===== src/rtl/shift_pkg.sv =====
// Shared encodings for the bit-serial shifter: operation codes and sequencer states.
package shift_pkg;

  typedef enum logic [1:0] {
    OpRol = 2'b00,
    OpSll = 2'b01,
    OpRor = 2'b10,
    OpSra = 2'b11
  } shift_op_e;

  typedef enum logic [1:0] {
    StIdle  = 2'b00,
    StShift = 2'b01,
    StDone  = 2'b10
  } shift_state_e;

endpackage


===== src/rtl/shift1.sv =====
// Single-step shifter/rotator: applies one 1-bit move of the selected operation.
module shift1
  import shift_pkg::*;
#(
  parameter int unsigned WIDTH = 16
) (
  input  logic [WIDTH-1:0] acc_i,
  input  shift_op_e        op_i,
  output logic [WIDTH-1:0] acc_o
);

  always_comb begin
    acc_o = acc_i;
    unique case (op_i)
      OpRol: acc_o = {acc_i[WIDTH-2:0], acc_i[WIDTH-1]};
      OpSll: acc_o = {acc_i[WIDTH-2:0], 1'b0};
      OpRor: acc_o = {acc_i[0], acc_i[WIDTH-1:1]};
      OpSra: acc_o = {acc_i[WIDTH-1], acc_i[WIDTH-1:1]};
      default: acc_o = acc_i;
    endcase
  end

endmodule


===== src/rtl/shift_seq.sv =====
// Sequencer for a 1-bit-per-cycle shifter: captures an operand, steps it cnt times,
// then publishes the result with a one-cycle done pulse.
module shift_seq
  import shift_pkg::*;
#(
  parameter int unsigned WIDTH = 16,
  parameter int unsigned CNT_W = 4
) (
  input  logic             clk,
  input  logic             rst,
  input  logic             start,
  input  logic [1:0]       op,
  input  logic [WIDTH-1:0] in,
  input  logic [CNT_W-1:0] cnt,
  input  logic             flush,
  output logic             busy,
  output logic             done,
  output logic [WIDTH-1:0] out
);

  shift_state_e     state_q, state_d;
  logic [WIDTH-1:0] acc_q, acc_d;
  logic [CNT_W-1:0] rem_q, rem_d;
  shift_op_e        op_q, op_d;
  logic [WIDTH-1:0] out_q, out_d;
  logic [WIDTH-1:0] step;

  shift1 #(
    .WIDTH(WIDTH)
  ) u_shift1 (
    .acc_i(acc_q),
    .op_i (op_q),
    .acc_o(step)
  );

  always_comb begin
    state_d = state_q;
    acc_d   = acc_q;
    rem_d   = rem_q;
    op_d    = op_q;
    out_d   = out_q;
    unique case (state_q)
      StIdle: begin
        if (start && !flush) begin
          acc_d = in;
          rem_d = cnt;
          op_d  = shift_op_e'(op);
          if (cnt == '0) begin
            state_d = StDone;
            out_d   = in;
          end else begin
            state_d = StShift;
          end
        end
      end
      StShift: begin
        if (flush) begin
          state_d = StIdle;
        end else begin
          acc_d = step;
          rem_d = rem_q - CNT_W'(1);
          // Last step: publish the freshly shifted value as we enter DONE.
          if (rem_q == CNT_W'(1)) begin
            state_d = StDone;
            out_d   = step;
          end
        end
      end
      StDone:  state_d = StIdle;
      default: state_d = StIdle;
    endcase
  end

  always_ff @(posedge clk) begin
    if (rst) begin
      state_q <= StIdle;
      acc_q   <= '0;
      rem_q   <= '0;
      op_q    <= OpRol;
      out_q   <= '0;
    end else begin
      state_q <= state_d;
      acc_q   <= acc_d;
      rem_q   <= rem_d;
      op_q    <= op_d;
      out_q   <= out_d;
    end
  end

  assign busy = (state_q != StIdle);
  // A flush arriving in DONE suppresses the pulse.
  assign done = (state_q == StDone) && !flush;
  assign out  = out_q;

endmodule

===== config.mk =====
export PLATFORM = asap7
export DESIGN_NAME = shift_seq
export DESIGN_NICKNAME = d
export VERILOG_FILES = /design/src/rtl/shift_pkg.sv /design/src/rtl/shift1.sv /design/src/rtl/shift_seq.sv
export SDC_FILE = /design/constraint.sdc
export NUM_CORES = 1
export LEC_CHECK = 0
export BUFFER_PORTS_ARGS = -buffer_cell BUFx2_ASAP7_75t_R
export CAP_MARGIN = 40
export CELL_PAD_IN_SITES_DETAIL_PLACEMENT = 1
export CELL_PAD_IN_SITES_GLOBAL_PLACEMENT = 1
export CORE_MARGIN = 1
export CORE_UTILIZATION = 45
export CORNER = TC
export CTS_BUF_LIST = BUFx4_ASAP7_75t_R BUFx8_ASAP7_75t_R BUFx16f_ASAP7_75t_R
export DETAILED_ROUTE_END_ITERATION = 16
export GPL_ROUTABILITY_DRIVEN = 0
export PLACE_DENSITY = 0.92
export SYNTH_ARGS = -nofsm -noshare
export SYNTH_HDL_FRONTEND = slang
export SYNTH_HIERARCHICAL = 1
export SYNTH_MINIMUM_KEEP_SIZE = 0
export SYNTH_SLANG_ARGS = --single-unit

===== constraint.sdc =====
# times in ps, capacitances in fF
create_clock -name clk -period 310 [get_ports clk]
set_input_delay 62 -clock clk [delete_from_list [all_inputs] [get_ports clk]]
set_output_delay 62 -clock clk [all_outputs]
set_load 1 [all_outputs]

==> results of run 1 <==
-- critical path, cell delays in order (launching register included) --
cell                  delay, ps
DFFHQNx1_ASAP7_75t_R         73
BUFx3_ASAP7_75t_R            37
AND2x2_ASAP7_75t_R           27
INVx1_ASAP7_75t_R            14
BUFx2_ASAP7_75t_R            22
-- cells in the final DEF (no fill, tap or decap) --
cell	count
AND3x1_ASAP7_75t_R	24
AOI221x1_ASAP7_75t_R	16
INVx1_ASAP7_75t_R	42
AO211x2_ASAP7_75t_R	1
INVx3_ASAP7_75t_R	5
AO221x1_ASAP7_75t_R	1
NAND2x1_ASAP7_75t_R	20
AND4x1_ASAP7_75t_R	1
BUFx4_ASAP7_75t_R	5
AOI211x1_ASAP7_75t_R	16
AND2x2_ASAP7_75t_R	20
DFFHQNx1_ASAP7_75t_R	40
OR4x1_ASAP7_75t_R	1
BUFx2_ASAP7_75t_R	43
OR3x1_ASAP7_75t_R	4
OA21x2_ASAP7_75t_R	9
AOI21x1_ASAP7_75t_R	2
AO21x1_ASAP7_75t_R	30
BUFx3_ASAP7_75t_R	8
AO32x1_ASAP7_75t_R	1
AO21x2_ASAP7_75t_R	8
AND5x1_ASAP7_75t_R	1
INVx4_ASAP7_75t_R	1
OA211x2_ASAP7_75t_R	21
-- flip-flops by register name, indices dropped and copies added (netlist names) --
name and cells:
op_q 2, state_q 2, rem_q 4, acc_q 16, out 16
-- area by class of cell --
| cell class | instances | area share [%] |
|---|---|---|
| Multi-Input combinational cell | 176 | 49.6 |
| Clock buffer | 5 | 1.27 |
| Timing Repair Buffer | 51 | 9.58 |
| Tap cell | 64 | 4.66 |
| Clock inverter | 3 | 0.546 |
| Sequential cell | 40 | 29.1 |
| Inverter | 45 | 5.17 |
-- power breakdown --
part           total [uW]  leakage [uW]  switching, uW  internal, uW
logic                89.2        0.0235           47.2          42.0
clock network        86.7      0.000827           53.4          33.3
registers             175       0.00893           8.08           166
-- metal layers --
layer	share of wire, %	track usage (%)
M6	0	0
M7	0	0
M3	45	13.9
M2	42	17.6
M5	4.3	2.64
M4	7.8	2.48
-- synth_stat cells (8+ instances only) --
master / instances
DFFHQNx1_ASAP7_75t_R: 40
AND2x2_ASAP7_75t_R: 20
INVx1_ASAP7_75t_R: 42
AOI211x1_ASAP7_75t_R: 16
AO21x2_ASAP7_75t_R: 8
BUFx2_ASAP7_75t_R: 14
AOI221x1_ASAP7_75t_R: 16
AND3x1_ASAP7_75t_R: 24
OA211x2_ASAP7_75t_R: 21
OA21x2_ASAP7_75t_R: 9
AO21x1_ASAP7_75t_R: 30
NAND2x1_ASAP7_75t_R: 20
-- per-stage QoR --
step / power (uW) / worst slack, ps / cell area (um^2) / std cells / utilization (%)
floorplan: 258 / 68.2 / 36.2 / 285 / -
global placement: 268 / 49.1 / 39.3 / 376 / 51.1
detailed placement: 270 / 45.5 / 39.3 / 376 / 51.1
CTS: 352 / 17.9 / 40.0 / 384 / 52.0
global route: 362 / 8.22 / 40.0 / 384 / 52.0
finish: 350 / 17.5 / 40.0 / 384 / 52.0
-- worst max path at each step --
| stage | cells after the start | startpoint | slack [ps] | to |
|---|---|---|---|---|
| after detailed placement | 3 | rst | 45 | acc_q[12]$_SDFFE_PP0P_ |
| after CTS | 4 | state_q[1]$_SDFFE_PP0P_ | 18 | busy |
| final | 4 | state_q[1]$_SDFFE_PP0P_ | 18 | busy |
| after global placement | 3 | rst | 49 | acc_q[11]$_SDFFE_PP0P_ |
| after floorplan | 7 | op_q[1]$_SDFFE_PP0P_ | 68 | acc_q[14]$_SDFFE_PP0P_ |
| after global routing | 4 | state_q[1]$_SDFFE_PP0P_ | 8 | busy |
-- kinds of logic after synthesis --
| group | Yosys count | share of synthesized area [%] |
|---|---|---|
| flip-flops | 40 | 32.2 |
| AO/OA/AOI/OAI | 105 | 37.6 |
| buffers and inverters | 69 | 12.9 |
| AND/OR/NAND/NOR | 71 | 17.3 |
==> flow_summary.yaml, run 1 <==
logic_synthesis:
  post_synth_main_area_contributors: "DFFHQNx1_ASAP7_75t_R, AOI221x1_ASAP7_75t_R, AOI211x1_ASAP7_75t_R, AO21x1_ASAP7_75t_R, OA211x2_ASAP7_75t_R"
  synth_area_leader: "DFFHQNx1_ASAP7_75t_R"
  seq_area_frac_synth_pct: 32.2
  async_reset_ff_share_pct: 0
  syn_inst: 285
  ys_types: 25
  syn-mean-instance-area_um2: 0.127
  synth_fp_nets: 311
  synth_top_area_share_pct: 32.2
  ys.flop_type: "DFFHQNx1_ASAP7_75t_R"
  synth_area_um2: 36.2
  synth.ff_latch_count: 40
  yosys_warning_count: 33
cts:
  clk_path_buf_depth: 2
  cts_num_sinks: 40
  clkTransAtPathRegs_ps: 25
  clockRootBuffer: "BUFx4_ASAP7_75t_R"
  cts_setup_buffers: 0
  tritoncts: "built"
  clock_latency_ps: 56
  cts_max_level: 2
  holdBufCountCts: 0
  cts_made_buffers: 5
  number_of_gates_given_a_new_drive_strength_after_cts: 0
worst_setup_path:
  worstSetupPathType: "reg2out"
  arrival_ps: 230
  worst-r2r-cell-count: 5
  worst_r2r_endpoint: "out[10]$_SDFFE_PP0P_"
  timing.critical_path.fanout_max: 10
  worstPathRequired_ps: 248
  ff2ff_setup_slack_ps: 46
  crit-reg2reg-launch: "state_q[0]$_SDFFE_PP0P_"
  endpoint_kind: "output port"
  startpoint_type: "flop"
finish:
  flow.area_growth_from_synthesis_pct: 10.6
  final_layout_size_suffix_gt1_share_pct: 37.8
  num_antenna_cells: 0
  seqCellArea_um2: 11.7
  nets_finish: 345
  fillCellCount: 534
  multi_input_area_um2: 19.9
drt:
  wl_m4_um: 56
  drt_pass1_iterations: 4
  drt-m2-wl_um: 304
  finalWirelength_um: 721
  detailroute.via_count: 2675
  m3WireLength_um: 328
  wire_per_inst_um: 1.88
  detail_route.drc_violations: 0
  final_antenna_net_count: 0
  route.detailed.vias_per_inst: 6.97
  drtIter0Drc: 40
placed_design:
  io_buffers: 43
  detailedPlacementHpwl_um: 544
sta:
  finalWorstPathRequiredPeriod_ps: 292
  layout_worst_path_cycle_share_pct: 94.3
  tightestPinTransition_ps: 141
  max_slew_margin_pct: 55.9
  setup-violations-final: 0
  max_clock_freq_mhz: 3420
  final_hold_viol_count: 0
  finClkSkew_ps: 3.44
  hold-worst-slack_ps: 36.8
  timing.final.max_slew_violations: 0
  finalSetupTns_ps: 0
  rsz_0062_raised_after_global_routing: "false"
grt:
  grt_start_max_net_pins: 35
  gr-total-overflow: 0
  first_global_vias: 2627
  total_track_usage_pct: 7.50
  first_pass_grt_wire_length_mm: 1.20
floorplan:
  design.core.area_um2: 77.0
  start_util_pct: 47.0
  die_x_um: 11.0
  floorplan.die.height_um: 11.0
  design.die.area_um2: 120
  pin_count: 44
  fp-row-count: 32
min_path:
  worstHoldPathCells: 2
  hold_start: "op[0]"
  whs_endpoint: "op_q[0]$_SDFFE_PP0P_"
  min-delay-path-class: "in2reg"
status:
  status: "finished clean"
flow_run:
  max-cap-violations: 0
power_and_ir_drop:
  total_leakage_power_uw: 0.0333
  power_density_mw_per_mm2: 8750
  peakVddDrop_v: 0.00214
No activity file was read; power rests on OpenSTA's default activity.
==> run 2: changes to the inputs <==
--- a/config.mk
+++ b/config.mk
@@ -7,15 +7,13 @@
 export LEC_CHECK = 0
 export BUFFER_PORTS_ARGS = -buffer_cell BUFx2_ASAP7_75t_R
 export CAP_MARGIN = 40
-export CELL_PAD_IN_SITES_DETAIL_PLACEMENT = 1
-export CELL_PAD_IN_SITES_GLOBAL_PLACEMENT = 1
 export CORE_MARGIN = 1
-export CORE_UTILIZATION = 45
+export CORE_UTILIZATION = 54
 export CORNER = TC
 export CTS_BUF_LIST = BUFx4_ASAP7_75t_R BUFx8_ASAP7_75t_R BUFx16f_ASAP7_75t_R
 export DETAILED_ROUTE_END_ITERATION = 16
 export GPL_ROUTABILITY_DRIVEN = 0
-export PLACE_DENSITY = 0.92
+export PLACE_DENSITY = 0.88
 export SYNTH_ARGS = -nofsm -noshare
 export SYNTH_HDL_FRONTEND = slang
 export SYNTH_HIERARCHICAL = 1
==> flow_summary.yaml, run 2 (synthesis gave the netlist of run 1 again) <==
worst_setup_path:
  worst_r2r_endpoint: "out[14]$_SDFFE_PP0P_"
  startpoint_type: "flop"
  timing.critical_path.fanout_max: 33
  worst-r2r-cell-count: 5
  arrival_ps: 335
  worstPathRequired_ps: 353
  crit-reg2reg-launch: "state_q[0]$_SDFFE_PP0P_"
  ff2ff_setup_slack_ps: 18
  worstSetupPathType: "reg2reg"
  critical_path.startpoint: "state_q[0]$_SDFFE_PP0P_"
  endpoint_kind: "flop"
flow_run:
  max-cap-violations: 0
drt:
  drt_pass1_iterations: 4
  drt-m2-wl_um: 274
  wire_per_inst_um: 1.84
  drtIter0Drc: 64
  m3WireLength_um: 333
  highest_layer: "M5"
  wl_m4_um: 67
  final_antenna_net_count: 0
  route.detailed.vias_per_inst: 6.91
  finalWirelength_um: 698
  detail_route.drc_violations: 0
  detailroute.via_count: 2618
power_and_ir_drop:
  power_density_mw_per_mm2: 8910
  peakVddDrop_v: 0.00202
  post-layout-total-power_uw: 355
  total_leakage_power_uw: 0.0332
cts:
  clockRootBuffer: "BUFx4_ASAP7_75t_R"
  cts_made_buffers: 5
  holdBufCountCts: 0
  clock_latency_ps: 57
  clkTransAtPathRegs_ps: 26
  number_of_gates_given_a_new_drive_strength_after_cts: 0
  cts_setup_buffers: 0
  cts_num_sinks: 40
  clk_path_buf_depth: 2
  cts_max_level: 2
  tritoncts: "built"
grt:
  gr-total-overflow: 0
  grt_start_max_net_pins: 35
  total_track_usage_pct: 8.63
  first_global_vias: 2535
  first_pass_grt_wire_length_mm: 1.15
min_path:
  worstHoldPathCells: 3
  min-delay-path-class: "in2reg"
  whs_endpoint: "out[13]$_SDFFE_PP0P_"
  hold_start: "in[13]"
sta:
  max_slew_margin_pct: 56.8
  finClkSkew_ps: 4.21
  final_hold_viol_count: 0
  max_clock_freq_mhz: 3420
  timing.final.max_slew_violations: 0
  layout_worst_path_cycle_share_pct: 94.3
  rsz_0062_raised_after_global_routing: "false"
  finalWorstPathRequiredPeriod_ps: 292
  setup-violations-final: 0
  finalSetupTns_ps: 0
  tightestPinTransition_ps: 138
finish:
  final_common_cell: "BUFx2_ASAP7_75t_R"
  num_antenna_cells: 0
  multi_input_area_um2: 19.9
  layout_common_cells: "BUFx2_ASAP7_75t_R, INVx1_ASAP7_75t_R, DFFHQNx1_ASAP7_75t_R"
  nets_finish: 344
  fillCellCount: 326
  design_area_final_um2: 39.9
  seqCellArea_um2: 11.7
  flow.area_growth_from_synthesis_pct: 10.2
  final_layout_size_suffix_gt1_share_pct: 37.6
floorplan:
  die_x_um: 10.2
  design.die.area_um2: 104
  fp-row-count: 30
  floorplan.die.height_um: 10.2
  pin_count: 44
  start_util_pct: 54.8
  design.core.area_um2: 66.0
placed_design:
  detailedPlacementHpwl_um: 497
  post_dp_cell_area_um2: 39.1
  io_buffers: 43
status:
  status: "finished clean"
-- run 2: cell types whose count changed in the layout (fill, tap and decap cells not counted), sizes merged --
cell,before,now
INV,48,47
-- run 2: per-stage QoR --
stage / hold slack [ps] / instances / utilization, % / setup WS, ps
2_1_floorplan: 58.5 / 285 / - / 68.2
3_3_place_gp: 61.5 / 371 / 59.2 / 31.7
4_1_cts: 37.1 / 379 / 60.4 / 22.0
5_1_grt: 36.0 / 379 / 60.4 / 6.00
3_5_place_dp: 60.6 / 371 / 59.2 / 25.6
6_report: 37.1 / 379 / 60.4 / 17.7
-- run 2: per-layer routing --
metal  vias to the layer above  GRT usage, %
M1                        1065             -
M2                        1367          19.9
M3                         157          16.8
M4                          29          2.70
M5                           0          2.64
M6                           0             0
M7                           -             0
-- run 2: worst max path at each step --
stage / endpoint / cells past startpoint
final: out[14]$_SDFFE_PP0P_ / 5
after CTS: out[7]$_SDFFE_PP0P_ / 5
after detailed placement: out[14]$_SDFFE_PP0P_ / 5
after global placement: out[7]$_SDFFE_PP0P_ / 5
after floorplan: acc_q[14]$_SDFFE_PP0P_ / 7
after global routing: out[14]$_SDFFE_PP0P_ / 5
-- run 2: area by class of cell --
class | instances | share of cell area [%]
timing repair buffer | 50 | 9.39
clock inverter | 2 | 0.292
inverter | 45 | 5.19
clock buffer | 6 | 1.72
tap | 60 | 4.38
sequential | 40 | 29.2
multi-input combinational | 176 | 49.8
-- run 2: worst max-delay path, cell delays in order, from the launching register on --
cell and delay [ps]:
DFFHQNx1_ASAP7_75t_R 84, INVx3_ASAP7_75t_R 42, NAND2x1_ASAP7_75t_R 24, BUFx3_ASAP7_75t_R 56, AOI211x1_ASAP7_75t_R 40, AOI221x1_ASAP7_75t_R 22
-- run 2: power breakdown --
group | switching [uW] | internal, uW
Combinational | 46.3 | 41.6
Sequential | 8.94 | 166
Clock | 50.6 | 41.6
Total | 106 | 250
==> run 3: changes to the inputs <==
--- a/config.mk
+++ b/config.mk
@@ -14,6 +14,7 @@
 export DETAILED_ROUTE_END_ITERATION = 16
 export GPL_ROUTABILITY_DRIVEN = 0
 export PLACE_DENSITY = 0.88
+export SETUP_SLACK_MARGIN = 30.0
 export SYNTH_ARGS = -nofsm -noshare
 export SYNTH_HDL_FRONTEND = slang
 export SYNTH_HIERARCHICAL = 1
==> flow_summary.yaml, run 3 (synthesis gave the netlist of run 1 again) <==
status:
  status: "finished clean"
drt:
  wl_m4_um: 73
  finalWirelength_um: 704
  final_antenna_net_count: 0
  highest_layer: "M5"
  m3WireLength_um: 336
  wire_per_inst_um: 1.85
  route.detailed.vias_per_inst: 7.01
  detail_route.drc_violations: 0
  drt-m2-wl_um: 272
  detailroute.via_count: 2672
  drt_pass1_iterations: 4
  drtIter0Drc: 55
sta:
  final_hold_viol_count: 0
  tightestPinTransition_ps: 139
  finClkSkew_ps: 4.05
  max_clock_freq_mhz: 3700
  setup-violations-final: 0
  finalWorstPathRequiredPeriod_ps: 271
  final_critical_path_setup_slack_ps: 39.4
  layout_worst_path_cycle_share_pct: 87.3
  rsz_0062_raised_after_global_routing: "false"
  hold-worst-slack_ps: 36.6
  max_slew_margin_pct: 56.7
  timing.final.max_slew_violations: 0
  finalSetupTns_ps: 0
cts:
  cts_max_level: 2
  cts_made_buffers: 5
  clock_latency_ps: 57
  clkTransAtPathRegs_ps: 26
  tritoncts: "built"
  cts_num_sinks: 40
  clk_path_buf_depth: 2
  clockRootBuffer: "BUFx4_ASAP7_75t_R"
finish:
  flow.area_growth_from_synthesis_pct: 11.2
  final_common_cell: "BUFx2_ASAP7_75t_R"
  final_layout_size_suffix_gt1_share_pct: 38.6
  utilization_pct: 60.9
  nets_finish: 346
  layout_common_cells: "BUFx2_ASAP7_75t_R, INVx1_ASAP7_75t_R, DFFHQNx1_ASAP7_75t_R"
  num_antenna_cells: 0
power_and_ir_drop:
  p_sw_uw: 106
  peakVddDrop_v: 0.00209
  p_sw_share_pct: 29.7
  comb_power_share_pct: 25.1
  power_density_mw_per_mm2: 8880
  p_int_uw: 251
  power.clock.fraction_pct: 25.8
  share_seq_of_total_power_pct: 49.1
  total_leakage_power_uw: 0.0338
placed_design:
  detailedPlacementHpwl_um: 497
  io_buffers: 43
  pre_cts_slack_ps: 25.6
grt:
  total_track_usage_pct: 8.63
  first_pass_grt_wire_length_mm: 1.15
  first_global_vias: 2541
  grt_start_max_net_pins: 35
  gr-total-overflow: 0
worst_setup_path:
  crit-reg2reg-launch: "state_q[0]$_SDFFE_PP0P_"
  worstPathBufferInverterCount: 2
  maximum_cell_stage_delay_along_the_critical_path_ps: 79
  endpoint_kind: "output port"
  ff2ff_setup_slack_ps: 44
  worst_r2r_endpoint: "out[14]$_SDFFE_PP0P_"
  timing.critical_path.fanout_max: 7
  worst-r2r-cell-count: 5
  critPathTopFamily: "flip-flops"
  startpoint_type: "flop"
  crit_path_top_delay_cell: "DFFHQNx1_ASAP7_75t_R"
  worstSetupPathType: "reg2out"
  arrival_ps: 209
  worstPathRequired_ps: 248
  cp_cell_sequence: "AND2x2 > INVx1 > BUFx2"
min_path:
  min-delay-path-class: "in2reg"
  worstHoldPathCells: 3
  whs_endpoint: "out[13]$_SDFFE_PP0P_"
  hold_start: "in[13]"
floorplan:
  design.die.area_um2: 104
  start_util_pct: 54.8
  pin_count: 44
  design.core.area_um2: 66.0
  die_x_um: 10.2
  fp-row-count: 30
  floorplan.die.height_um: 10.2
flow_run:
  max-cap-violations: 0
## run 3: per-stage QoR
step | instances | area [um^2] | total power, uW
3_5_place_dp | 371 | 39.1 | 268
3_3_place_gp | 371 | 39.1 | 267
2_1_floorplan | 285 | 36.2 | 258
4_1_cts | 379 | 39.9 | 355
6_report | 381 | 40.3 | 357
5_1_grt | 381 | 40.3 | 367
## run 3: how the worst max path moves through the flow
stage / endpoint / cells past startpoint / slack [ps] / startpoint
after global placement: out[7]$_SDFFE_PP0P_ / 5 / 32 / state_q[0]$_SDFFE_PP0P_
after floorplan: acc_q[14]$_SDFFE_PP0P_ / 7 / 68 / op_q[1]$_SDFFE_PP0P_
after CTS: acc_q[15]$_SDFFE_PP0P_ / 7 / 33 / op_q[1]$_SDFFE_PP0P_
after detailed placement: out[14]$_SDFFE_PP0P_ / 5 / 26 / state_q[0]$_SDFFE_PP0P_
after global routing: busy / 3 / 33 / state_q[1]$_SDFFE_PP0P_
final: busy / 3 / 39 / state_q[1]$_SDFFE_PP0P_
## run 3: worst reg2reg max path: cells and delay by family (launching register included)
family,cells,stage delay [ps]
and+or+nand+nor,1,27
AOI/OAI and AO/OA,2,65
buffers and inverters,2,83
DFF,1,78
## run 3: power groups by stage
stage	clock, uW	sequential (uW)	combinational (uW)
floorplan	0	180	78.1
global route	96.6	176	94.0
finish	92.1	176	89.8
CTS	92.1	175	87.6
global placement	0	181	85.9
detailed placement	0	182	86.9
## run 3: cell type report
cell class                      count  area (um^2)
Fill cell                         326         25.8
Multi-Input combinational cell    176         19.9
Sequential cell                    40         11.7
Timing Repair Buffer               52         4.07
Inverter                           45         2.08
Tap cell                           60         1.75
Clock buffer                        6        0.685
Clock inverter                      2        0.117
## run 3: layer usage
metal  track usage (%)  up-vias
M7                   0        -
M6                   0        0
M5                2.64        0
M4                2.82       30
M3                16.8      178
M2                19.7     1395
M1                   -     1069
## run 3: timing repair
| action | CTS | global route |
|---|---|---|
| resized for setup | 2 | 2 |
| endpoints found under the setup margin | 17 | 15 |
| setup buffers | 0 | 2 |
| hold buffers | 0 | 0 |
